**src/rtl/dbus_arbiter.sv**
```systemverilog
// Two-master data-bus arbiter (fetch = master 0, memu = master 1) with one owner per transaction.
// Optional watchdog abort compiled in with `define ARB_TIMEOUT_EN.
package dbus_pkg;
    typedef struct packed {
        logic        valid;
        logic [63:0] addr;
        logic [2:0]  size;
        logic [7:0]  strobe;
        logic [63:0] data;
    } dbus_req_t;

    typedef struct packed {
        logic        addr_ok;
        logic        data_ok;
        logic [63:0] data;
    } dbus_resp_t;
endpackage

module dbus_arbiter
    import dbus_pkg::*;
#(
    parameter bit          RR_EN          = 1'b0,
    parameter int unsigned TIMEOUT_CYCLES = 255
) (
    input  logic       clk,
    input  logic       rst,
    input  dbus_req_t  m0_req,
    output dbus_resp_t m0_resp,
    input  dbus_req_t  m1_req,
    output dbus_resp_t m1_resp,
    output dbus_req_t  dreq,
    input  dbus_resp_t dresp,
    output logic       owner,
    output logic       busy,
    output logic       timeout_err
);
    typedef enum logic {IDLE, BUSY} state_t;

    if (TIMEOUT_CYCLES < 1) begin : g_bad_cfg
        $error("dbus_arbiter: TIMEOUT_CYCLES must be at least 1");
    end

    state_t     state_reg, state_next;
    logic       owner_reg, owner_next;
    logic       last_grant_reg, last_grant_next;
    logic       winner;
    logic       any_valid;
    logic       timeout_hit;
    dbus_resp_t owner_resp;
    dbus_req_t  req_arr [2];
    dbus_resp_t resp_arr[2];

    assign req_arr[0] = m0_req;
    assign req_arr[1] = m1_req;
    assign any_valid  = m0_req.valid | m1_req.valid;

    // On contention, round-robin favours the master that did not win last time.
    always_comb begin
        winner = m1_req.valid;
        if (m0_req.valid && m1_req.valid) begin
            winner = RR_EN ? ~last_grant_reg : 1'b1;
        end
    end

    always_comb begin
        state_next      = state_reg;
        owner_next      = owner_reg;
        last_grant_next = last_grant_reg;
        case (state_reg)
            IDLE: begin
                if (any_valid) begin
                    owner_next      = winner;
                    last_grant_next = winner;
                    state_next      = BUSY;
                end
            end
            BUSY: begin
                if (dresp.data_ok || timeout_hit) begin
                    state_next = IDLE;
                end
            end
            default: state_next = IDLE;
        endcase
    end

    always_ff @(posedge clk) begin
        if (rst) begin
            state_reg      <= IDLE;
            owner_reg      <= 1'b0;
            last_grant_reg <= 1'b0;
        end else begin
            state_reg      <= state_next;
            owner_reg      <= owner_next;
            last_grant_reg <= last_grant_next;
        end
    end

`ifdef ARB_TIMEOUT_EN
    localparam int WD_W = $clog2(TIMEOUT_CYCLES + 1);
    logic [WD_W-1:0] wd_reg, wd_next;

    // Counter holds the number of BUSY cycles already elapsed, so the limit fires
    // in the TIMEOUT_CYCLES-th BUSY cycle; a coincident data_ok wins.
    always_comb begin
        wd_next = '0;
        if (state_reg == BUSY && !dresp.data_ok) begin
            wd_next = wd_reg + 1'b1;
        end
    end

    always_ff @(posedge clk) begin
        if (rst) begin
            wd_reg <= '0;
        end else begin
            wd_reg <= wd_next;
        end
    end

    assign timeout_hit = (state_reg == BUSY) && !dresp.data_ok &&
                         (wd_reg == WD_W'(TIMEOUT_CYCLES - 1));
`else
    assign timeout_hit = 1'b0;
`endif

    // A watchdog abort completes the owner's transfer with zero data so it unblocks.
    always_comb begin
        owner_resp = dresp;
        if (timeout_hit) begin
            owner_resp.data_ok = 1'b1;
            owner_resp.data    = '0;
        end
    end

    assign dreq = (state_reg == BUSY) ? req_arr[owner_reg] : '0;

    for (genvar gi = 0; gi < 2; gi++) begin : g_resp
        assign resp_arr[gi] = (state_reg == BUSY && owner_reg == 1'(gi)) ? owner_resp : '0;
    end

    assign m0_resp     = resp_arr[0];
    assign m1_resp     = resp_arr[1];
    assign owner       = owner_reg;
    assign busy        = (state_reg == BUSY);
    assign timeout_err = timeout_hit;
endmodule

```
**config.mk**
```make
export PLATFORM = asap7
export DESIGN_NAME = dbus_arbiter
export DESIGN_NICKNAME = d
export VERILOG_FILES = /design/src/rtl/dbus_arbiter.sv
export SDC_FILE = /design/constraint.sdc
export NUM_CORES = 1
export LEC_CHECK = 0
export BUFFER_PORTS_ARGS = -buffer_cell BUFx2_ASAP7_75t_R
export CORE_AREA = 2 2 19.4 19.6
export CORNER = TC
export CTS_CLUSTER_SIZE = 40
export DETAILED_ROUTE_END_ITERATION = 7
export DIE_AREA = 0 0 21.4 21.6
export PLACE_DENSITY = 0.55
export SLEW_MARGIN = 25
export SYNTH_ARGS = -nofsm -noshare
export SYNTH_HDL_FRONTEND = slang
export SYNTH_SLANG_ARGS = --single-unit
```
**constraint.sdc**
```tcl
# times in ps, capacitances in fF
create_clock -name clk -period 295 [get_ports clk]
set_input_delay 59 -clock clk [delete_from_list [all_inputs] [get_ports clk]]
set_output_delay 59 -clock clk [all_outputs]
set_load 10 [all_outputs]
```
# Word level (Yosys, flattened, before mapping)
# Index checks and enable logic that the tools add are counted.
[totals] output_inout_bits=275 register_bits=2 inputBits=348
[op_classes] order_cmp=1 n_mux=10 n_bitwise=4 reduce_logical=4
[op_table] op="2-to-1 mux 140 bit" count=4
[op_table] op="2-to-1 mux 66 bit" count=2
[op_table] op="logical AND 1 bit" count=3
[op_table] op="2-to-1 mux 1 bit" count=3
[op_table] op=">= comparator 2 bit (second input constant)" count=1
[op_table] op="NOT 1 bit" count=2
[op_table] op="NOT 1 -> 2 bit" count=1
[op_table] op="case mux 1 bit (2 select lines)" count=1
[op_table] op="AND reduction 2 bit" count=1
[op_table] op="OR 1 bit" count=1

# Depth between registers and ports, before layout
# Gate-level depths: netlist of run 1.
[depth] word_depth=5 depth_mapped=6

# Worst setup path before layout of run 1
# OpenSTA, ideal clock, no wires.
[synth_path] path_type="register to output" from="register state_reg, in the netlist busy" to="output port dreq[130] in the netlist's numbering" path_stages_with_launch=5 n_path_buf=2 arrival_ps=222.4 slack_ps=13.6 t_required_ps=236.0 path_cell_list="DFFHQNx1 > INVx2 > BUFx3 > BUFx2 > AND2x2"
[synth_rtl] item="start, declared" line="43" text="state_t state_reg, state_next;"
[synth_rtl] item="start signal, assigned" line="92" text="state_reg <= state_next;"
[synth_rtl] item="end, declared" line="31" text="output dbus_req_t dreq,"

==> flow_summary.yaml, run 1 <==
critical_path:
  crit_chain: "BUFx6f > BUFx12f > AND2x4 > AO21x1 > AND2x2 > BUFx6f"
  critPathRequiredTime_ps: 236
  cp-end-kind: "output pin"
  arrival_ps: 278
  crit_start: "owner$_SDFFE_PP0P_"
  critical_path_class: "register to output pin"
  rr_startpoint: "busy$_SDFF_PP0_"
  start_kind: "register"
  path_max_fanout: 26
  critPathMostFrequentCell: "BUFx6f"
  cp_slowest_stage_delay_ps: 71
  slowest_stage: "DFFHQNx3"
sta:
  fin_crit_ps: 337
  setup_viol: 271
  fin_ws_ps: -42.0
  fmax_mhz: 2970
  slew_viol_final: 0
  period_share_pct: 114
  rsz0062_at_grt: "true"
  slew_headroom_pct: 82.4
  fin_skew_ps: 1.32
  worst_slew_pin_slew_ps: 56.4
  hold_viol_final: 0
yosys:
  synth_nets: 981
  ys_async_sr_fraction_pct: 0
  synth-seq-cells: 2
  syn-cell-area_um2: 56.0
  yosysSeqAreaShare_pct: 1.04
  ys.flop_type: "DFFHQNx1"
  yosysTopAreaCellShare_pct: 53.8
  syn_inst: 633
  synth_warnings: 1
  synth_common_cells: "344 x AND2x2, 141 x AO21x1, 66 x AND3x1"
  ys_types: 18
  synth_top_area_cell: "AND2x2"
  synth.most_common_cell: "AND2x2"
  synth_area_leaders: "AND2x2 54%, AO21x1 22%, AND3x1 10%"
  postSynthAreaPerCell_um2: 0.0884
power:
  p_total_w: 0.000812
  p_per_area_mw_per_mm2: 6600
  peakVddDrop_uv: 1390
  p_leak_nw: 158
clock_tree:
  ctsLongestPathBuffers: 2
  htreeDepth: 1
  clk_pin_slew_worst_paths_ps: 9
  numCtsBuffers: 3
  tritoncts: "done"
  hold_buffers: 0
  clk_latency_ps: 44
  cts_root_buffer: "BUFx4"
  clkSinkCount: 2
die:
  row_count: 64
  io_pins: 623
  die_area_um2: 462
  die_h_um: 21.6
  die_width_um: 21.4
  initial_core_util_pct: 18.7
  core_um2: 300
drt:
  dr.pass1.iters: 4
  drcViolationCount: 0
  drtAntennaViolNets: 0
  dr_wl_m3_mm: 1.42
  m4_wirelength_um: 901
  via_per_inst: 6.18
  m2Wirelength_mm: 1.13
  drt_wl_total_mm: 3.98
  wl_per_cell_um: 2.91
  dr_total_vias: 8467
  first_iter_violations: 106
outcome:
  violations: "setup timing"
  status: "finished with violations"
cells_and_area:
  drive_gt1_share_pct: 82.7
  fill_cells: 1417
  num_antenna_cells: 0
  fin_nets: 1591
  stdcell_count: 1370
  final_core_util_pct: 41.1
  areaGrowthSynthToFinish_pct: 120
worst_hold_path:
  min_from: "rst"
  hold_path.class: "primary input to register"
global_route:
  grt_pass1_wl_mm: 5.34
  grt_max_degree: 39
  grt_usage_pct: 9.54
  grt.overflow.total: 0
  grt_pass1_vias: 8215
place:
  place.gp.congestion: 0.685
  portBuffers: 621
  post-place-ws_ps: -9.63
  placed_cells: 1351
  dp_hpwl_mm: 3.40
job:
  drv_cap: 0
==> where the power goes <==
group	switching (W)	internal (W)	leakage (nW)
clock	0.00000503	0.0000212	0.426
combinational	0.000418	0.000358	157
sequential	0.000000519	0.00000905	0.561
==> worst max-delay path, delay by kind of cell, from the launching register on <==
kind            cells  cell delay [ps]
compound gates      1               21
simple gates        2               51
buf+inv             3               74
flops               1               71
==> area by class of cell <==
cell class	instances	area (µm²)	share of cell area [%]
Clock buffer	4	0.379	0.308
Timing Repair Buffer	672	67.9	55.2
Inverter	4	0.262	0.213
Multi-Input combinational cell	558	50.1	40.7
Tie cell	1	0.0437	0.0355
Tap cell	128	3.73	3.03
Timing Repair inverter	1	0.0583	0.0474
Sequential cell	2	0.612	0.498
==> what timing repair did <==
item	in CTS	in global routing
cloned	5	0
setup buffers	10	0
resized for setup	534	134
hold endpoints to repair	0	0
setup endpoints to repair	273	273
pin swaps	0	19
==> metrics by stage <==
| step | area [µm²] | hold slack (ps) | TNS (ps) |
|---|---|---|---|
| 5_1_grt | 123 | 28.9 | -9588 |
| 4_1_cts | 119 | 28.2 | -7916 |
| 6_report | 123 | 27.3 | -7597 |
| 3_5_place_dp | 104 | 74.8 | -574 |
| 3_3_place_gp | 104 | 75.6 | -581 |
| 2_1_floorplan | 56.0 | 53.7 | 0 |
==> worst paths after layout <==
kind,to,slack [ps],cells after the start
worst max-delay path,dreq[0],-42,6
worst min-delay path,owner$_SDFFE_PP0P_,27,2
worst max register to register,busy$_SDFF_PP0_,101,5
worst min register to register,owner$_SDFFE_PP0P_,82,3
==> cell families after synthesis <==
kind of cell           count (synthesis)  share of synthesized area, %
other                                  1                        0.0781
flip-flops                             2                          1.04
AND/OR/NAND/NOR                      415                          65.1
AO/OA/AOI/OAI                        143                          22.5
buffers and inverters                 72                          11.4
==> layer usage <==
metal	GRT usage [%]	vias up	part of all wire, %
M2	15.2	3893	28
M6	0	0	0
M1	-	3253	-
M3	15.3	988	36
M7	0	-	0
M4	10.6	329	23
M5	7.05	4	13
==> placed cells by master, fill, tap and decap left out <==
master and instances:
NAND2x1 1, NOR2x1 1, AND2x2 325, BUFx12f 15
AO21x1 141, BUFx2 372, BUFx6f 159, INVx1 2
INVx4 2, OR3x1 1, BUFx4 4, AOI21x1 1
DFFHQNx1 1, AND2x4 21, DFFHQNx3 1, INVx2 1
BUFx4f 85, BUFx3 40, OA211x2 1, TIELOx1 1
BUFx10 1, AND3x1 66
Power figures use the tool's default switching activity.
==> run 2: changes to the inputs <==
- CAP_MARGIN: not set -> 0
- CORE_AREA: 2 2 19.4 19.6 -> 2 2 19.2 19.4
- CTS_BUF_LIST: not set -> BUFx4_ASAP7_75t_R BUFx8_ASAP7_75t_R
- DIE_AREA: 0 0 21.4 21.6 -> 0 0 21.2 21.4
- PLACE_DENSITY: 0.55 -> 0.56
- clock period: 295 -> 425 ps (I/O delays scaled with it)
==> flow_summary.yaml, run 2 (synthesis results as in run 1) <==
outcome:
  status: "finished with violations"
  violations: "slew limit, setup timing"
clock_tree:
  numCtsBuffers: 3
  htreeDepth: 1
  clkSinkCount: 2
  clk_pin_slew_worst_paths_ps: 9
  post-cts-setup-buffers: 0
  ctsLongestPathBuffers: 2
  cts_root_buffer: "BUFx4"
  cts.repair.resized: 0
  clk_latency_ps: 44
  hold_buffers: 0
  tritoncts: "done"
sta:
  fin_ws_ps: -114
  fin_skew_ps: 1.32
  slew_headroom_pct: -24.8
  tns_ps: -8409
  hold_viol_final: 0
  worst_slew_pin_slew_ps: 399
  rsz0062_at_grt: "false"
  period_share_pct: 127
  slew_viol_final: 69
  fin_crit_ps: 539
  fmax_mhz: 1850
  setup_viol: 114
drt:
  dr_total_vias: 8221
  m4_wirelength_um: 806
  m2Wirelength_mm: 1.11
  drt_wl_total_mm: 3.77
  via_per_inst: 6.16
  dr_wl_m3_mm: 1.34
  drtAntennaViolNets: 0
  first_iter_violations: 87
  dr.pass1.iters: 4
  wl_per_cell_um: 2.83
  drcViolationCount: 0
place:
  portBuffers: 621
  dp_hpwl_mm: 3.33
  place.gp.congestion: 0.671
  placed_area_um2: 101
global_route:
  grt_max_degree: 149
  grt_pass1_vias: 7893
  grt.overflow.total: 0
  grt_pass1_wl_mm: 5.16
  grt_usage_pct: 9.32
power:
  netSwitchingPower_w: 0.000278
  p_comb_share_pct: 94.3
  clkPwrFrac_pct: 4.2
  p_leak_nw: 107
  peakVddDrop_uv: 1210
  switching_share_pct: 57.9
  internal_power_w: 0.000202
  p_per_area_mw_per_mm2: 4720
  p_total_w: 0.000480
  pwr-share-seq_pct: 1.5
critical_path:
  critical_path_class: "register to output pin"
  cp_slowest_stage_delay_ps: 81
  critPathRequiredTime_ps: 340
  ff2ff_path_depth: 4
  crit_chain: "BUFx24 > AND2x2 > AO21x1 > AND2x2 > BUFx2"
  path_max_fanout: 148
  critPathMostFrequentCell: "AND2x2"
  rrSetupSlack_ps: 166
  r2r_end: "busy$_SDFF_PP0_"
  start_kind: "register"
  cp-end-kind: "output pin"
  slowest_stage: "AND2x2"
  rr_startpoint: "busy$_SDFF_PP0_"
  arrival_ps: 454
cells_and_area:
  fill_cells: 1542
  final_common_cell: "BUFx2"
  drive_gt1_share_pct: 82.2
  fin_nets: 1557
  num_antenna_cells: 0
  regArea_um2: 0.612
  multi_input_area_um2: 49.0
  design_area_um2: 102
  areaGrowthSynthToFinish_pct: 81.8
  final_cell_mix: "621 x BUFx2, 344 x AND2x2, 141 x AO21x1"
die:
  row_count: 63
  die_area_um2: 454
  die_width_um: 21.2
  die_h_um: 21.4
  core_um2: 291
  io_pins: 623
  initial_core_util_pct: 19.2
job:
  drv_cap: 0
worst_hold_path:
  min_from: "rst"
  hold_path.class: "primary input to register"
  hold_path_end: "owner$_SDFFE_PP0P_"
  min_path_cells: 2
## run 2: cell count changes in the layout (fill, tap and decap cells not counted), moves of 15 or more
cell / change
BUFx2: +249
BUFx6f: -149
BUFx4f: -85
BUFx3: -33
AND2x2: +19
AND2x4: -19
BUFx12f: -15
## run 2: worst max-delay path by stage
stage,slack [ps],from,depth (start not counted),to
after floorplan,118,busy$_SDFF_PP0_,4,dreq[130]
after global placement,67,owner$_SDFFE_PP0P_,5,dreq[0]
after detailed placement,64,owner$_SDFFE_PP0P_,5,dreq[20]
after CTS,16,owner$_SDFFE_PP0P_,5,dreq[20]
after global routing,3,owner$_SDFFE_PP0P_,5,dreq[71]
final,-114,owner$_SDFFE_PP0P_,5,dreq[2]
## run 2: power groups by stage
stage | sequential, W | clock [W] | combinational, W
floorplan | 0.00000679 | 0 | 0.000333
global placement | 0.00000747 | 0 | 0.000452
detailed placement | 0.00000750 | 0 | 0.000452
CTS | 0.00000739 | 0.0000204 | 0.000453
global route | 0.00000742 | 0.0000208 | 0.000464
finish | 0.00000737 | 0.0000201 | 0.000453
## run 2: area by class of cell
cell class / instances / area share [%]
tie cells: 1 / 0.0430
flip-flops and latches: 2 / 0.602
well taps: 126 / 3.61
multi-input cells: 558 / 48.1
clock buffers: 4 / 0.401
repair buffers: 639 / 47.0
inverters: 4 / 0.244
## run 2: critical path, delay by kind of cell, from the launching register on
family | cells | cell delay (ps)
buf+inv | 2 | 75
simple gates | 2 | 102
compound gates | 1 | 28
flops | 1 | 81
## run 2: per-stage QoR
stage	hold slack [ps]	utilization [%]	instances	worst slack [ps]
floorplan	72.7	-	633	118
global placement	81.6	34.8	1330	66.8
detailed placement	83.4	34.8	1330	63.7
CTS	50.4	34.9	1334	16.1
global route	51.1	34.9	1334	2.54
finish	51.5	34.9	1334	-114
## run 2: metal layers
| layer | track usage, % | share of wire (%) |
|---|---|---|
| M5 | 7.27 | 14 |
| M3 | 14.7 | 36 |
| M2 | 15.3 | 29 |
| M4 | 9.91 | 21 |
| M7 | 0 | 0 |
| M6 | 0 | 0 |
==> run 3: changes to the inputs <==
- CTS_BUF_LIST: BUFx4_ASAP7_75t_R BUFx8_ASAP7_75t_R -> BUFx2_ASAP7_75t_R
==> flow_summary.yaml, run 3 (synthesis results as in run 1) <==
drt:
  drcViolationCount: 0
  wl_per_cell_um: 2.83
  drtAntennaViolNets: 0
  drt_wl_total_mm: 3.77
  first_iter_violations: 87
  dr_total_vias: 8221
  via_per_inst: 6.16
  dr.pass1.iters: 4
power:
  p_per_area_mw_per_mm2: 4650
  clkPwrFrac_pct: 2.7
  internal_power_w: 0.000195
  p_leak_nw: 107
  pwr-share-seq_pct: 1.6
  peakVddDrop_uv: 1210
  switching_share_pct: 58.7
  p_total_w: 0.000473
  netSwitchingPower_w: 0.000278
  p_comb_share_pct: 95.7
cells_and_area:
  final_cell_mix: "625 x BUFx2, 344 x AND2x2, 141 x AO21x1"
  final_common_cell: "BUFx2"
  design_area_um2: 102
  fin_nets: 1557
  drive_gt1_share_pct: 82.2
  areaGrowthSynthToFinish_pct: 81.6
  num_antenna_cells: 0
  stdcell_count: 1334
global_route:
  grt_pass1_wl_mm: 5.16
  grt.overflow.total: 0
  grt_max_degree: 149
  grt_usage_pct: 9.32
  grt_pass1_vias: 7893
sta:
  tns_ps: -7163
  hold_viol_final: 0
  fin_ws_ps: -103
  fin_crit_ps: 528
  slew_viol_final: 69
  rsz0062_at_grt: "false"
  slew_headroom_pct: -24.8
  fmax_mhz: 1890
  fin_skew_ps: 2.30
  period_share_pct: 124
  setup_viol: 111
  worst_slew_pin_slew_ps: 399
die:
  row_count: 63
  die_width_um: 21.2
  die_h_um: 21.4
  core_um2: 291
  initial_core_util_pct: 19.2
  die_area_um2: 454
  io_pins: 623
clock_tree:
  ctsLongestPathBuffers: 2
  cts.repair.resized: 0
  hold_buffers: 0
  post-cts-setup-buffers: 0
  cts_root_buffer: "BUFx2"
  clk_latency_ps: 34
  htreeDepth: 1
  clkSinkCount: 2
  tritoncts: "done"
  clk_pin_slew_worst_paths_ps: 7
  numCtsBuffers: 3
critical_path:
  path_max_fanout: 148
  arrival_ps: 443
  start_kind: "register"
  critical_path_class: "register to output pin"
  critPathRequiredTime_ps: 340
  critPathMostFrequentCell: "AND2x2"
  cp_slowest_stage_delay_ps: 81
  cp-end-kind: "output pin"
  slowest_stage: "AND2x2"
  critPathBufInv: 2
  cp_top_family: "simple AND/OR/NAND/NOR gates"
  crit_chain: "BUFx24 > AND2x2 > AO21x1 > AND2x2 > BUFx2"
place:
  placed_cells: 1330
  placed_area_um2: 101
  dp_hpwl_mm: 3.33
  post-place-ws_ps: 63.7
  portBuffers: 621
  place.gp.congestion: 0.671
outcome:
  status: "finished with violations"
  violations: "slew limit, setup timing"
job:
  drv_cap: 0
worst_hold_path:
  hold_path.class: "primary input to register"
run 3: cell count changes in the layout (fill, tap and decap cells not counted):
cell   previous run  this run
BUFx4             4         0
BUFx2           621       625
run 3: area by class of cell:
cell class                 count  area, µm²
tap                          126       3.67
tie                            1     0.0437
timing repair buffer         639       47.8
inverter                       4      0.248
fill                        1542        190
sequential                     2      0.612
clock buffer                   4      0.292
multi-input combinational    558       49.0
run 3: per-stage QoR:
stage	hold WS, ps	util, %
floorplan	72.7	-
global placement	81.6	34.8
detailed placement	83.4	34.8
CTS	61.2	34.9
global route	61.5	34.9
finish	62.6	34.9
run 3: path summary, 6_finish.rpt:
kind	start	to	slack, ps	depth (start not counted)
worst max-delay path	owner$_SDFFE_PP0P_	dreq[2]	-103	5
worst min-delay path	rst	owner$_SDFFE_PP0P_	63	2
worst max register to register	busy$_SDFF_PP0_	busy$_SDFF_PP0_	166	4
worst min register to register	busy$_SDFF_PP0_	owner$_SDFFE_PP0P_	84	2
run 3: power by group through the flow:
stage                     clock (W)  combinational, W  sequential (W)
after floorplan                   0          0.000333      0.00000679
after global placement            0          0.000452      0.00000747
after detailed placement          0          0.000452      0.00000750
after CTS                 0.0000131          0.000453      0.00000741
after global routing      0.0000135          0.000464      0.00000744
final                     0.0000129          0.000453      0.00000739
run 3: routing by layer:
layer / wire length, µm / vias up / track usage (%)
M4: 806 / 332 / 9.91
M3: 1340 / 926 / 14.7
M5: 513 / 4 / 7.27
M1: - / 3185 / -
M6: 0 / 0 / 0
M7: 0 / - / 0
M2: 1110 / 3774 / 15.3
